## src/rtl/fir_pkg.sv

```systemverilog
// Shared types for the FIR coefficient path: loader FSM state encoding.
package fir_pkg;

    typedef enum logic [1:0] {
        IDLE    = 2'd0,
        LOAD    = 2'd1,
        DISCARD = 2'd2,
        COMMIT  = 2'd3
    } loader_state_t;

endpackage

```

## src/rtl/coef_ram.sv

```systemverilog
// Simple dual-port coefficient RAM: one write port, one registered read-first read port.
module coef_ram #(
    parameter int DATA_WIDTH = 16,
    parameter int ADDR_WIDTH = 5
) (
    input  logic                  clk_i,
    input  logic                  rst_i,
    input  logic                  wr_en_i,
    input  logic [ADDR_WIDTH-1:0] wr_addr_i,
    input  logic [DATA_WIDTH-1:0] wr_data_i,
    input  logic [ADDR_WIDTH-1:0] rd_addr_i,
    output logic [DATA_WIDTH-1:0] rd_data_o
);

    localparam int DEPTH = 1 << ADDR_WIDTH;

    // Zero at configuration; reset never touches the array, only the read register.
    logic [DATA_WIDTH-1:0] mem [DEPTH] = '{default: '0};

    always_ff @(posedge clk_i) begin
        if (wr_en_i) begin
            mem[wr_addr_i] <= wr_data_i;
        end
    end

    // The read samples the pre-edge array, so a same-address write returns the old word.
    always_ff @(posedge clk_i or posedge rst_i) begin
        if (rst_i) begin
            rd_data_o <= '0;
        end else begin
            rd_data_o <= mem[rd_addr_i];
        end
    end

endmodule

```

## src/rtl/coef_loader.sv

```systemverilog
// Run-time FIR coefficient loader: framed stream in, ROM-style registered read port out.
// Define COEF_SHADOW_EN for a double-buffered (shadow bank) coefficient set.
module coef_loader
    import fir_pkg::*;
#(
    parameter int DATA_WIDTH = 16,
    parameter int ADDR_WIDTH = 5,
    parameter int NUM_COEF   = 32
) (
    input  logic                  clk_i,
    input  logic                  rst_i,
    input  logic                  s_valid_i,
    output logic                  s_ready_o,
    input  logic [DATA_WIDTH-1:0] s_data_i,
    input  logic                  s_last_i,
    input  logic [ADDR_WIDTH-1:0] rd_addr_i,
    output logic [DATA_WIDTH-1:0] rd_data_o,
    output logic                  busy_o,
    output logic                  done_o,
    output logic                  err_o,
    output loader_state_t         state_o
);

    // Stream handshake: a beat transfers on a rising edge where s_valid_i && s_ready_o;
    // s_ready_o drops only while committing, and data/last are sampled with the beat.

    localparam logic [ADDR_WIDTH-1:0] LAST_IDX = ADDR_WIDTH'(NUM_COEF - 1);

    loader_state_t         state;
    loader_state_t         state_next;
    logic [ADDR_WIDTH-1:0] wr_cnt;
    logic [ADDR_WIDTH-1:0] wr_cnt_next;
    logic                  err_next;
    logic                  wr_en;
    logic                  accept;
    logic                  at_end;

    assign s_ready_o = (state != COMMIT);
    assign accept    = s_valid_i && s_ready_o;
    assign at_end    = (wr_cnt == LAST_IDX);
    assign busy_o    = (state != IDLE);
    assign done_o    = (state == COMMIT);
    assign state_o   = state;

    always_ff @(posedge clk_i or posedge rst_i) begin
        if (rst_i) begin
            state  <= IDLE;
            wr_cnt <= '0;
            err_o  <= 1'b0;
        end else begin
            state  <= state_next;
            wr_cnt <= wr_cnt_next;
            err_o  <= err_next;
        end
    end

    always_comb begin
        state_next  = state;
        wr_cnt_next = wr_cnt;
        err_next    = err_o;
        wr_en       = 1'b0;
        case (state)
            IDLE, LOAD: begin
                if (accept) begin
                    wr_en = 1'b1;
                    // A new frame starts clean; a length fault on this same beat still wins.
                    if (state == IDLE) begin
                        err_next = 1'b0;
                    end
                    if (s_last_i && at_end) begin
                        state_next  = COMMIT;
                        wr_cnt_next = '0;
                    end else if (s_last_i) begin
                        err_next    = 1'b1;
                        state_next  = IDLE;
                        wr_cnt_next = '0;
                    end else if (at_end) begin
                        err_next    = 1'b1;
                        state_next  = DISCARD;
                        wr_cnt_next = '0;
                    end else begin
                        state_next  = LOAD;
                        wr_cnt_next = wr_cnt + 1'b1;
                    end
                end
            end
            DISCARD: begin
                if (accept && s_last_i) begin
                    state_next = IDLE;
                end
            end
            COMMIT: begin
                state_next = IDLE;
            end
            default: begin
                state_next  = IDLE;
                wr_cnt_next = '0;
            end
        endcase
    end

`ifdef COEF_SHADOW_EN
    logic active;

    // The swap happens on the edge leaving COMMIT; that edge's read still uses the old bank.
    always_ff @(posedge clk_i or posedge rst_i) begin
        if (rst_i) begin
            active <= 1'b0;
        end else if (state == COMMIT) begin
            active <= ~active;
        end
    end

    coef_ram #(
        .DATA_WIDTH (DATA_WIDTH),
        .ADDR_WIDTH (ADDR_WIDTH + 1)
    ) u_ram (
        .clk_i     (clk_i),
        .rst_i     (rst_i),
        .wr_en_i   (wr_en),
        .wr_addr_i ({~active, wr_cnt}),
        .wr_data_i (s_data_i),
        .rd_addr_i ({active, rd_addr_i}),
        .rd_data_o (rd_data_o)
    );
`else
    coef_ram #(
        .DATA_WIDTH (DATA_WIDTH),
        .ADDR_WIDTH (ADDR_WIDTH)
    ) u_ram (
        .clk_i     (clk_i),
        .rst_i     (rst_i),
        .wr_en_i   (wr_en),
        .wr_addr_i (wr_cnt),
        .wr_data_i (s_data_i),
        .rd_addr_i (rd_addr_i),
        .rd_data_o (rd_data_o)
    );
`endif

endmodule

```

## config.mk

```make
export PLATFORM = asap7
export DESIGN_NAME = coef_loader
export DESIGN_NICKNAME = d
export VERILOG_FILES = /design/src/rtl/fir_pkg.sv /design/src/rtl/coef_ram.sv /design/src/rtl/coef_loader.sv
export SDC_FILE = /design/constraint.sdc
export NUM_CORES = 1
export LEC_CHECK = 0
export BUFFER_PORTS_ARGS = -buffer_cell BUFx4_ASAP7_75t_R
export CAP_MARGIN = 20
export CORE_MARGIN = 1.2
export CORE_UTILIZATION = 35
export CORNER = WC
export CTS_CLUSTER_DIAMETER = 30
export CTS_CLUSTER_SIZE = 25
export DETAILED_ROUTE_END_ITERATION = 10
export GPL_TIMING_DRIVEN = 0
export HOLD_SLACK_MARGIN = 5.0
export PLACE_DENSITY = 0.58
export SYNTH_ARGS = -nofsm -noshare
export SYNTH_HDL_FRONTEND = slang
export SYNTH_SLANG_ARGS = --single-unit
export TNS_END_PERCENT = 5
```

## constraint.sdc

```tcl
# times in ps, capacitances in fF
create_clock -name clk_i -period 560 [get_ports clk_i]
set_input_delay 112 -clock clk_i [delete_from_list [all_inputs] [get_ports clk_i]]
set_output_delay 112 -clock clk_i [all_outputs]
set_load 1 [all_outputs]
```

==> results.md, run 1 <==
* Longest Clk Path Bufs at 3
* Share of synthesized registers carrying an async set or reset at under 10%
* Fraction of synthesized cell area taken by the top area cell type at about two fifths
* Sequential cell area at roughly 160 um2
* Leading area contributor after synthesis: DFFHQNx1_ASAP7_75t_R
* Post-layout instance area at about 380 um2
* Crit end category: flip-flop
* Fill cell total of the finished layout at about 4,700
* CTS buffer count at 25
* Mean instance size in the synthesized netlist at about 0.13 um2
* Clk root buf: BUFx8_ASAP7_75t_R
* Residual DRC count at 0
* Chip width at ~34 um
* Initial core utilization at a little over a third
* Global-route wire length before repair at around 15 mm
* Number of synthesized register bits at 536
* Power per Cell Area at ~5700 nW/um2
* Total routing usage reported by global routing at between 10% and 20%
* Crit Path Category: flip-flop to flip-flop
* Fraction of layout cells with a size suffix above 1 at between 30% and 40%
* Total clock sinks at roughly 540
* Fmax at 1.843 GHz
* Number of max-cap violations at 0
* Die extent in y at 34.41 um
* Post-place instance area at between 300 and 400 um2
* TritonCTS clock tree: done
* Maximum number of pins on one net before global-route repair at 27
* Count of antenna-violating nets left after detailed routing at 0
* Most frequent standard cell in the layout excluding fill and tap cells: NAND2x1_ASAP7_75t_R
* Final slew viol count at 0
* Placer congestion estimate at 0.6470
* LEAKAGE at roughly 4600 nW
* 1st-pass router iterations at 4
* Number of diodes added for antenna fixing at 0
* Count of endpoints failing hold in the final timing report at 0
* Count of H-tree levels built during CTS at 1
* Vias at between 20,000 and 30,000
* Status: finished clean
* Worst setup skew after layout at about 16 ps
* Worst Max-Slew Pin Slew at between 150 and 200 ps
* Most used cells in the layout excluding fill and tap cells: NAND2x1_ASAP7_75t_R (519), DFFHQNx1_ASAP7_75t_R (512), INVx1_ASAP7_75t_R (288), AO21x1_ASAP7_75t_R (262), OA211x2_ASAP7_75t_R (259)
* Die ar. at approximately 1200 um2
* Average detailed-routed wire length per instance at around 3.3 um
* Layout area overhead at 6.339%
* Critical path launch point type: flip-flop
* Cell types with the largest area share after synthesis: DFFHQNx1_ASAP7_75t_R (42%), NAND2x1_ASAP7_75t_R (13%), OA211x2_ASAP7_75t_R (8.4%)
* Post-Syn Area at around 360 um2
* Critical-path maximum fanout at 10
* Number of port buffers at 44
* Post-Route Setup TNS at 0 ps
* Cells after Synth at 2,823
* Number of top-level pins at 47
* Row count at between 100 and 150
* Number of distinct library cells after synthesis at 27
* Remaining max-slew budget at the tightest pin at ~48%
* Type of the worst min-delay path: input pin to asynchronous set/reset pin
* Congestion Overflow GR at 0
* Most common flop cell mapped by yosys: DFFHQNx1_ASAP7_75t_R
* Seq/Total Area, Yosys at 44.17%
* Final-report setup violation count at 0
* Final routed wirelength across all metal layers at 10.69 mm
* Final worst hold slack at 20.64 ps
* Final clock period utilization by the worst path at between 90% and 100%
* Later-pin clock latency in the skew report at between 100 and 150 ps
* Clock slew at reported path FFs at 30 ps
* Required time worst endpoint at approximately 680 ps
* Nets at a little under 3,000
* Placeable Area at just over 1000 um2
* Via count of the first global-routing pass at ~22,000
* Number of design-rule violations left by the first detailed-router iteration at 627
* Warnings, synthesis at 1
* Routed vias/inst at slightly above 8
* Total Power Consumption at roughly 0.0022 W
* Max VDD drop at approximately 0.0029 V
* Post-detail-place hpwl at a little under 8 mm
* Min Clock Period, post-route at roughly 540 ps
* Area of the multi-input gates at around 170 um2
* Data arrival time of the critical path at approximately 660 ps
* Setup repair after global routing missed its margin: no
layer usage:
layer | GRT usage [%] | share of wire [%] | routed length (um)
M6 | 0 | 0.047 | 5
M5 | 1.920 | 2.7 | 290
M4 | 3.259 | 12 | 1270
M3 | 19.84 | 45 | 4819
M2 | 25.91 | 40 | 4301
M7 | 0 | 0 | 0
flip-flops by register name (all words and copies together) (netlist names):
name and flops:
u_ram.rd_data_o 16, wr_cnt 5, u_ram.mem 512, state_o 2
err_o 1
cells by family (layout without fill, tap and decap cells):
| logic type | count (synthesis) | in the layout | synth area share, % |
|---|---|---|---|
| XOR/XNOR | 2 | 2 | 0.08945 |
| buffers and inverters | 545 | 622 | 9.421 |
| other | 1 | 24 | 0.01220 |
| AND/OR/NAND/NOR | 928 | 928 | 22.83 |
| AO/OA/AOI/OAI | 811 | 811 | 23.48 |
| flip-flops | 536 | 536 | 44.17 |
worst paths after layout:
kind | start | endpoint | cells past startpoint | slack [ps]
min reg2reg | u_ram.mem[12][1]$_DFFE_PP_ | u_ram.mem[12][1]$_DFFE_PP_ | 2 | 98
max reg2reg | wr_cnt[1]$_DFFE_PP0P_ | u_ram.mem[21][5]$_DFFE_PP_ | 6 | 17
max in group asynchronous | rst_i | u_ram.rd_data_o[4]$_DFF_PP0_ | 4 | 441
min | rst_i | state_o[0]$_DFFE_PP0P_ | 3 | 21
min in group clk_i | s_last_i | wr_cnt[4]$_DFFE_PP0P_ | 3 | 26
max | wr_cnt[1]$_DFFE_PP0P_ | u_ram.mem[21][5]$_DFFE_PP_ | 6 | 17
power breakdown:
group          leakage (nW)  internal [W]  total [W]  switching (W)
clock                   176      0.000236   0.000530       0.000293
sequential             1720       0.00111    0.00120      0.0000896
combinational          2690      0.000236   0.000441       0.000202
total                  4580       0.00158    0.00217       0.000585
what timing repair did:
item,4_1_cts,5_1_grt
setup buffers,0,0
resized for setup,0,0
hold endpoints to repair,8,0
hold buffers,1,0
final cells by class:
cell class | instances | share of cell area (%)
Tie cell | 24 | 0.2753
Inverter | 290 | 3.334
Timing Repair Buffer | 46 | 1.250
Multi-Input combinational cell | 1741 | 43.63
Sequential cell | 536 | 41.54
Buffer | 255 | 5.529
Clock buffer | 29 | 2.065
Clock inverter | 2 | 0.1377
Tap cell | 293 | 2.241
worst max-delay path: stages, from the launching register on:
cell	delay, ps
DFFASRHQNx1_ASAP7_75t_R	123
INVx1_ASAP7_75t_R	65
OR3x1_ASAP7_75t_R	73
OR4x1_ASAP7_75t_R	103
BUFx2_ASAP7_75t_R	79
NAND2x1_ASAP7_75t_R	28
OA21x2_ASAP7_75t_R	34
stage by stage:
stage | setup WS (ps) | util, % | cells
global placement | 0.8547 | 36.96 | 3183
finish | 17.32 | 37.82 | 3216
floorplan | 113.1 | - | 2846
detailed placement | 2.785 | 36.98 | 3184
CTS | 22.90 | 37.82 | 3216
global route | 1.393 | 37.82 | 3216
Yosys cell counts (16+ instances only):
cell                       n
NAND2x1_ASAP7_75t_R      519
OR3x1_ASAP7_75t_R         74
OR4x1_ASAP7_75t_R         39
AO21x1_ASAP7_75t_R       262
BUFx3_ASAP7_75t_R         30
INVx1_ASAP7_75t_R        289
OA211x2_ASAP7_75t_R      259
OA21x2_ASAP7_75t_R       256
NOR2x1_ASAP7_75t_R       231
DFFASRHQNx1_ASAP7_75t_R   24
AO221x1_ASAP7_75t_R       17
AND3x1_ASAP7_75t_R        44
DFFHQNx1_ASAP7_75t_R     512
BUFx2_ASAP7_75t_R        212
AO33x2_ASAP7_75t_R        16
Power figures use the tool's default switching activity.
==> run 2, diff against run 1 <==
- CTS_BUF_LIST: not set -> BUFx2_ASAP7_75t_R BUFx4_ASAP7_75t_R BUFx8_ASAP7_75t_R
- SYNTH_HIERARCHICAL: not set -> 1
- SYNTH_MINIMUM_KEEP_SIZE: not set -> 0
==> run 2 against run 1 <==
Via count up 0.85%. Critical path depth up 2. Register-to-register slack worse by 6 ps. Die area down 0.24%. Maximum frequency down 1.1%. Synthesized cell count up 0.85%. Sequential share of layout area up 0.47 points. Clock-buffer cell count unchanged. Clock skew down 4.1 ps. Total power down 9.6%. Critical endpoint is now u_ram/mem[21][10]$_DFFE_PP_.
==> results.md, run 2 <==
* Status: finished clean
* Vias at ~26,000
* Fill cell total of the finished layout at slightly above 5,000
* Worst slack after detailed placement at -27.82 ps
* Maximum number of pins on one net before global-route repair at 27
* Leading area contributor after synthesis: DFFHQNx1_ASAP7_75t_R
* Share of synthesized registers carrying an async set or reset at 4.478%
* Largest stage delay, worst path at roughly 120 ps
* Placer congestion estimate at approximately 0.62
* Final cell utilization of the core at a little under two fifths
* Number of distinct library cells after synthesis at 30
* Worst Max-Slew Pin Slew at 240.0 ps
* Congestion Overflow GR at 0
* Count of H-tree levels built during CTS at 1
* Delay-heaviest family, CP: buffers and inverters
* Clock slew at reported path FFs at 41 ps
* Placeable Area at slightly above 1000 um2
* Top reg by flops: u_ram/mem
* Crit Path Category: flip-flop to flip-flop
* Cell at the slowest stage of the critical path: DFFASRHQNx1_ASAP7_75t_R
* Final worst hold slack at about 23 ps
* Final routed wirelength across all metal layers at approximately 11 mm
* Worst setup skew after layout at 11.64 ps
* Cell types with the largest area share after synthesis: DFFHQNx1_ASAP7_75t_R (42%), NAND2x1_ASAP7_75t_R (10%), AO21x1_ASAP7_75t_R (8.8%)
* Die extent in y at 34.37 um
* Remaining max-slew budget at the tightest pin at between 20% and 30%
* Net Switching at roughly 0.00054 W
* Power per Cell Area at around 5200 nW/um2
* 1st-pass router iterations at 5
* Registers with the most flip-flops: u_ram/mem x512, u_ram/rd_data_o x16, wr_cnt x5
* Sequential cell area at approximately 160 um2
* Routed vias/inst at roughly 8.2
* Number of design-rule violations left by the first detailed-router iteration at slightly below 700
* Comb power frac at between 20% and 30%
* Fmax at ~1.8 GHz
* Total routing usage reported by global routing at about 11%
* CTS buffer count at 25
* Layout area overhead at 5.426%
* Depth of the critical timing path with buffers and inverters included at 8
* Post-layout instance area at between 300 and 400 um2
* Warnings, synthesis at 33
* Cells after Synth at ~2,800
* Number of max-cap violations at 0
* Mean instance size in the synthesized netlist at 0.1256 um2
* Number of synthesized register bits at approximately 540
* Min Clock Period, post-route at between 500 and 600 ps
* Max VDD drop at around 0.0021 V
* Worst Slack Setup Final at around 11 ps
* Most frequent standard cell in the layout excluding fill and tap cells: DFFHQNx1_ASAP7_75t_R
* Clock Power Share at 20.3%
* Required time worst endpoint at roughly 670 ps
* Via count of the first global-routing pass at between 20,000 and 25,000
* Post-place instance area at around 370 um2
* Critical-path maximum fanout at 10
* Fraction of synthesized cell area taken by the top area cell type at 41.74%
* Most frequent cell after synthesis: DFFHQNx1_ASAP7_75t_R
* Fraction of layout cells with a size suffix above 1 at approximately 27%
* Crit end category: flip-flop
* Chip width at 34.37 um
* Post-detail-place hpwl at ~7.8 mm
* Count of buffer and inverter cells on the critical path at 5
* Later-pin clock latency in the skew report at 132 ps
* Average detailed-routed wire length per instance at approximately 3.5 um
* Number of diodes added for antenna fixing at 0
* Total Power Consumption at between 0.0015 and 0.002 W
* Die ar. at around 1200 um2
* LEAKAGE at around 4500 nW
* Most used cells in the layout excluding fill and tap cells: DFFHQNx1_ASAP7_75t_R (512), NAND2x1_ASAP7_75t_R (426), AO21x1_ASAP7_75t_R (359), INVx1_ASAP7_75t_R (292), OA211x2_ASAP7_75t_R (256)
* Longest Clk Path Bufs at 3
* Nets at 2,969
* Number of top-level pins at 47
* TritonCTS clock tree: done
* Global-route wire length before repair at 15.26 mm
* Sw Share at 27.56%
* Top post-synthesis cells by count: DFFHQNx1_ASAP7_75t_R (512), NAND2x1_ASAP7_75t_R (426), AO21x1_ASAP7_75t_R (359)
* Row count at 117
* Count of endpoints failing hold in the final timing report at 0
* Initial core utilization at about 35%
* Setup repair after global routing missed its margin: no
* Residual DRC count at 0
* Worst r2r path cells at 8
* Seq/Total Area, Yosys at around 44%
* Data arrival time of the critical path at ~660 ps
* Post-Syn Area at 357.7 um2
* Number of port buffers at between 40 and 50
* Final slew viol count at 0
* Final-report setup violation count at 0
* Critical path launch point type: flip-flop
* Area of the multi-input gates at between 150 and 200 um2
* Most common flop cell mapped by yosys: DFFHQNx1_ASAP7_75t_R
* Total clock sinks at between 500 and 600
* Chain of cells forming the critical path: INVx1 > INVx1 > AND3x1 > BUFx2 > BUFx3 > BUFx2 > AND3x1 > AO21x1
* Seq pwr share at around three fifths
* Pint at ~0.0014 W
* Max FFs per register at 512
* Count of antenna-violating nets left after detailed routing at 0
* Type of the worst min-delay path: input pin to flip-flop
* Clk root buf: BUFx8_ASAP7_75t_R
* Hold-critical path depth at 3
* Final clock period utilization by the worst path at 97.96%
[run 2: changes by cell type in the layout (fill, tap and decap cells not counted), moves of 18 or more]
| cell | delta |
|---|---|
| BUFx8_ASAP7_75t_R | +22 |
| NOR2x1_ASAP7_75t_R | +18 |
| AND3x1_ASAP7_75t_R | +79 |
| BUFx16f_ASAP7_75t_R | -22 |
| AO21x1_ASAP7_75t_R | +97 |
| NAND2x1_ASAP7_75t_R | -93 |
| OA21x2_ASAP7_75t_R | -95 |
| BUFx2_ASAP7_75t_R | +28 |
[run 2: cell families (layout without fill, tap and decap cells)]
| kind of cell | count (synthesis) | count (layout) | synth area share [%] |
|---|---|---|---|
| xor gates and xnor gates | 1 | 1 | 0.04892 |
| DFF | 536 | 536 | 44.29 |
| buffers and inverters | 560 | 638 | 9.364 |
| AOI/OAI and AO/OA | 813 | 813 | 23.20 |
| and+or+nand+nor | 935 | 935 | 23.08 |
| other | 2 | 24 | 0.02446 |
[run 2: power by group through the flow]
stage          clock [W]  sequential (W)  combinational (W)
3_3_place_gp           0         0.00119           0.000409
6_report        0.000399         0.00115           0.000417
3_5_place_dp           0         0.00119           0.000410
2_1_floorplan          0         0.00118           0.000329
4_1_cts         0.000400         0.00115           0.000412
5_1_grt         0.000423         0.00115           0.000433
[run 2: stage by stage]
step / cells / setup TNS (ps)
floorplan: 2869 / 0
global placement: 3206 / -3069
detailed placement: 3206 / -2734
CTS: 3238 / 0
global route: 3240 / 0
finish: 3240 / 0
[run 2: cell type report]
class                           instances  share of cell area [%]
Clock buffer                           29                   1.237
Tap cell                              293                   2.266
Tie cell                               24                  0.2784
Timing Repair Buffer                   48                   1.268
Inverter                              295                   3.437
Multi-Input combinational cell       1749                   43.94
Sequential cell                       536                   42.01
Clock inverter                          1                  0.1005
Buffer                                265                   5.464
[run 2: worst paths after layout]
kind	from	to	slack [ps]
worst max-delay path	wr_cnt[1]$_DFFE_PP0P_	u_ram/mem[21][10]$_DFFE_PP_	11
max in group asynchronous	rst_i	u_ram/rd_data_o[13]$_DFF_PP0_	429
min in group asynchronous	rst_i	err_o$_DFFE_PP0P_	36
worst min register to register	wr_cnt[4]$_DFFE_PP0P_	wr_cnt[4]$_DFFE_PP0P_	85
worst min-delay path	s_valid_i	state_o[1]$_DFFE_PP0P_	23
worst max register to register	wr_cnt[1]$_DFFE_PP0P_	u_ram/mem[21][10]$_DFFE_PP_	11
[run 2: layer usage]
metal | vias to the layer above | wire length, um | share of wire (%) | global-route usage [%]
M1 | 9580 | - | - | -
M2 | 15080 | 4431 | 40 | 26.32
M3 | 1658 | 5465 | 49 | 22.58
M4 | 154 | 1066 | 9.5 | 2.321
M5 | 6 | 245 | 2.2 | 1.637
M6 | 0 | 3 | 0.027 | 0
M7 | - | 0 | 0 | 0
[run 2: tightest hold or removal path, cell delays in order]
cell,delay [ps]
BUFx4_ASAP7_75t_R,30
AO21x1_ASAP7_75t_R,29
OAI22x1_ASAP7_75t_R,12
[run 2: what timing repair did]
action	4_1_cts	5_1_grt
setup buffers	1	2
hold endpoints to repair	6	0
pin swaps	0	0
endpoints found under the setup margin	236	167
hold buffers	1	0
resized for setup	0	5
==> run 3, diff against run 2 <==
- ABC_AREA: not set -> 1
==> run 3 against run 2 <==
Total power grew 23%. Clock-buffer cell count is the same. Area after synthesis grew 14%. Maximum frequency grew 11%. Worst hold slack lost 5.2 ps. Sequential cell count is the same. Synthesized cell count grew 20%. Via count grew 6.7%. Global-route usage shrank 0.63 points. Final area grew 13%. Critical path type unchanged. Largest power group unchanged.
==> results.md, run 3 <==
* Status: finished clean
* Number of synthesized register bits at about 540
* Via count of the first global-routing pass at approximately 24,000
* Critical path launch point type: flip-flop
* Longest Clk Path Bufs at 3
* Count of endpoints failing hold in the final timing report at 0
* Routed vias/inst at about 7.4
* Post-place instance area at between 400 and 500 um2
* Clock slew at reported path FFs at ~42 ps
* Final slew viol count at 0
* 1st-pass router iterations at 5
* Setup repair after global routing missed its margin: no
* Count of antenna-violating nets left after detailed routing at 0
* Top reg by flops: u_ram/mem
* Vias at between 20,000 and 30,000
* Final routed wirelength across all metal layers at 11.61 mm
* Placeable Area at ~1100 um2
* Fraction of layout cells with a size suffix above 1 at between 10 and 15%
* Count of H-tree levels built during CTS at 1
* Worst setup path endpoint: u_ram/mem[14][6]$_DFFE_PP_
* Initial core utilization at ~35%
* Cells after Synth at roughly 3,400
* Average detailed-routed wire length per instance at approximately 3 um
* Most frequent cell after synthesis: INVx1_ASAP7_75t_R
* Cell types with the largest area share after synthesis: DFFHQNx1_ASAP7_75t_R (37%), NAND2x1_ASAP7_75t_R (11%), NOR2x1_ASAP7_75t_R (11%)
* Post-CTS setup repair buffer count at 0
* Worst setup startpoint: state_o[1]$_DFFE_PP0P_
* Beginning of the worst register-to-register path: state_o[1]$_DFFE_PP0P_
* Most used cells in the layout excluding fill and tap cells: INVx1_ASAP7_75t_R (527), NAND2x1_ASAP7_75t_R (523), NOR2x1_ASAP7_75t_R (516), DFFHQNx1_ASAP7_75t_R (512), AO21x1_ASAP7_75t_R (481)
* Residual DRC count at 0
* Die extent in y at 36.48 um
* Required time worst endpoint at 672 ps
* Nets at about 3,500
* Number of top-level pins at 47
* Registers with the most flip-flops: u_ram/mem x512, u_ram/rd_data_o x16, wr_cnt x5
* Post-Syn Area at 406.5 um2
* Type of the worst min-delay path: input pin to flip-flop
* Total clock sinks at 536
* Row count at around 130
* Post-layout instance area at about 430 um2
* Die ar. at 1331 um2
* Max VDD drop at between 0.002 and 0.0025 V
* Top post-synthesis cells by count: INVx1_ASAP7_75t_R (527), NAND2x1_ASAP7_75t_R (523), NOR2x1_ASAP7_75t_R (516)
* Global-route wire length before repair at 16.01 mm
* # resized after CTS at 0
* Cell at the slowest stage of the critical path: DFFASRHQNx1_ASAP7_75t_R
* Fill cell total of the finished layout at between 5,000 and 6,000
* LEAKAGE at about 5200 nW
* Remaining max-slew budget at the tightest pin at 8.674%
* Largest stage delay, worst path at between 100 and 150 ps
* Share of synthesized registers carrying an async set or reset at under 10%
* Placer congestion estimate at about 0.6
* Congestion Overflow GR at 0
* Later-pin clock latency in the skew report at roughly 140 ps
* Critical-path maximum fanout at 11
* Post-detail-place hpwl at around 8.6 mm
* Number of distinct library cells after synthesis at 29
* Worst setup slack for register-to-register paths at roughly 64 ps
* Count of buffer and inverter cells on the critical path at 3
* Final non-filler cell total at 3,831
* Maximum number of pins on one net before global-route repair at 27
* Worst r2r path cells at 7
* Min Clock Period, post-route at between 400 and 500 ps
* Seq/Total Area, Yosys at around 39%
* Worst Max-Slew Pin Slew at 292.2 ps
* Final clock period utilization by the worst path at between 80% and 90%
* CTS buffer count at 25
* Destination of the worst register-to-register timing path: u_ram/mem[14][6]$_DFFE_PP_
* Warnings, synthesis at 33
* Total routing usage reported by global routing at 10.28%
* Crit Path Category: flip-flop to flip-flop
* TritonCTS clock tree: done
* Number of max-cap violations at 0
* Depth of the critical timing path with buffers and inverters included at 7
* Most common flop cell mapped by yosys: DFFHQNx1_ASAP7_75t_R
* Power per Cell Area at 5647 nW/um2
* Final-report setup violation count at 0
* Max FFs per register at roughly 510
* Worst setup skew after layout at slightly above 10 ps
* Worst slack after detailed placement at about 33 ps
* Placed cells at 3,799
* Fraction of synthesized cell area taken by the top area cell type at between 30% and 40%
* Worst Slack Setup Final at approximately 64 ps
* Clk root buf: BUFx8_ASAP7_75t_R
* Leading area contributor after synthesis: DFFHQNx1_ASAP7_75t_R
* Crit end category: flip-flop
* Number of design-rule violations left by the first detailed-router iteration at about 500
* Number of diodes added for antenna fixing at 0
* Data arrival time of the critical path at about 600 ps
* Fmax at 2.015 GHz
* Most frequent standard cell in the layout excluding fill and tap cells: INVx1_ASAP7_75t_R
* Chain of cells forming the critical path: AND2x4 > BUFx12f > AND3x1 > BUFx3 > NAND2x1 > BUFx2 > AO21x1
* Post-Route Setup TNS at 0 ps
* Number of port buffers at 42
* Delay-heaviest family, CP: buffers and inverters
* Chip width at around 36 um
* Layout area overhead at 4.814%
* Mean instance size in the synthesized netlist at roughly 0.12 um2
[run 3: cell count changes after synthesis, moves of 33 or more]
cell,delta
AND3x1_ASAP7_75t_R,-109
AO21x1_ASAP7_75t_R,+122
AOI21x1_ASAP7_75t_R,+292
OAI21x1_ASAP7_75t_R,+193
INVx1_ASAP7_75t_R,+234
OR3x1_ASAP7_75t_R,-73
OR4x1_ASAP7_75t_R,-33
OA211x2_ASAP7_75t_R,-255
BUFx3_ASAP7_75t_R,+69
OA21x2_ASAP7_75t_R,-126
NAND2x1_ASAP7_75t_R,+97
BUFx2_ASAP7_75t_R,-158
NOR2x1_ASAP7_75t_R,+267
[run 3: worst min-delay path, stage by stage]
cell and delay (ps):
BUFx4_ASAP7_75t_R 32, OR4x1_ASAP7_75t_R 28, OAI21x1_ASAP7_75t_R 11
[run 3: worst min path at each step]
stage	startpoint	to	slack (ps)	cells past startpoint
after floorplan	wr_cnt[1]$_DFFE_PP0P_	wr_cnt[1]$_DFFE_PP0P_	93	1
after global placement	u_ram/mem[17][15]$_DFFE_PP_	u_ram/mem[17][15]$_DFFE_PP_	96	2
after detailed placement	u_ram/mem[1][2]$_DFFE_PP_	u_ram/mem[1][2]$_DFFE_PP_	96	2
after CTS	s_valid_i	state_o[0]$_DFFE_PP0P_	10	3
after global routing	s_valid_i	state_o[0]$_DFFE_PP0P_	7	3
final	s_valid_i	state_o[0]$_DFFE_PP0P_	17	3
[run 3: kinds of logic after synthesis]
logic type / count (synthesis) / synth area share [%]
buffers and inverters: 778 / 11.87
DFF: 536 / 38.97
and+or+nand+nor: 1099 / 23.80
AOI/OAI and AO/OA: 1005 / 25.26
xor gates and xnor gates: 2 / 0.07891
other: 2 / 0.02152
[run 3: power breakdown]
part	internal (W)	leakage (nW)	total, W	switching, W
Clock	0.000128	91.2	0.000402	0.000274
Combinational	0.000288	3690	0.000704	0.000413
Sequential	0.00124	1450	0.00130	0.0000610
Total	0.00165	5230	0.00241	0.000747
[run 3: timing repair]
item	CTS	global route
endpoints found under the setup margin	0	0
hold buffers	1	0
endpoints found under the hold margin	8	0
[run 3: routing by layer]
layer | wire length (um) | up-vias | track usage [%]
M2 | 4832 | 15950 | 25.45
M5 | 237 | 4 | 1.243
M4 | 885 | 121 | 1.627
M7 | 0 | - | 0
M6 | 7 | 0 | 0
M3 | 5641 | 1508 | 21.32
M1 | - | 10670 | -
[run 3: cell type report]
cell class | count | area (um2) | area share [%]
plain buffers | 240 | 24.32 | 5.708
clock buffers | 29 | 4.666 | 1.095
clock inverters | 2 | 0.4520 | 0.1061
inverters | 538 | 23.91 | 5.612
multi-input cells | 2106 | 199.8 | 46.89
flip-flops and latches | 536 | 158.4 | 37.18
well taps | 313 | 9.127 | 2.142
tie cells | 24 | 1.050 | 0.2464
repair buffers | 43 | 4.359 | 1.023
[run 3: stage by stage]
stage	util, %	total power, W	hold WS (ps)
2_1_floorplan	-	0.001923	93.31
3_3_place_gp	36.65	0.002036	96.40
3_5_place_dp	36.65	0.002038	96.15
4_1_cts	37.11	0.002408	10.30
5_1_grt	37.11	0.002474	7.319
6_report	37.11	0.002406	17.37
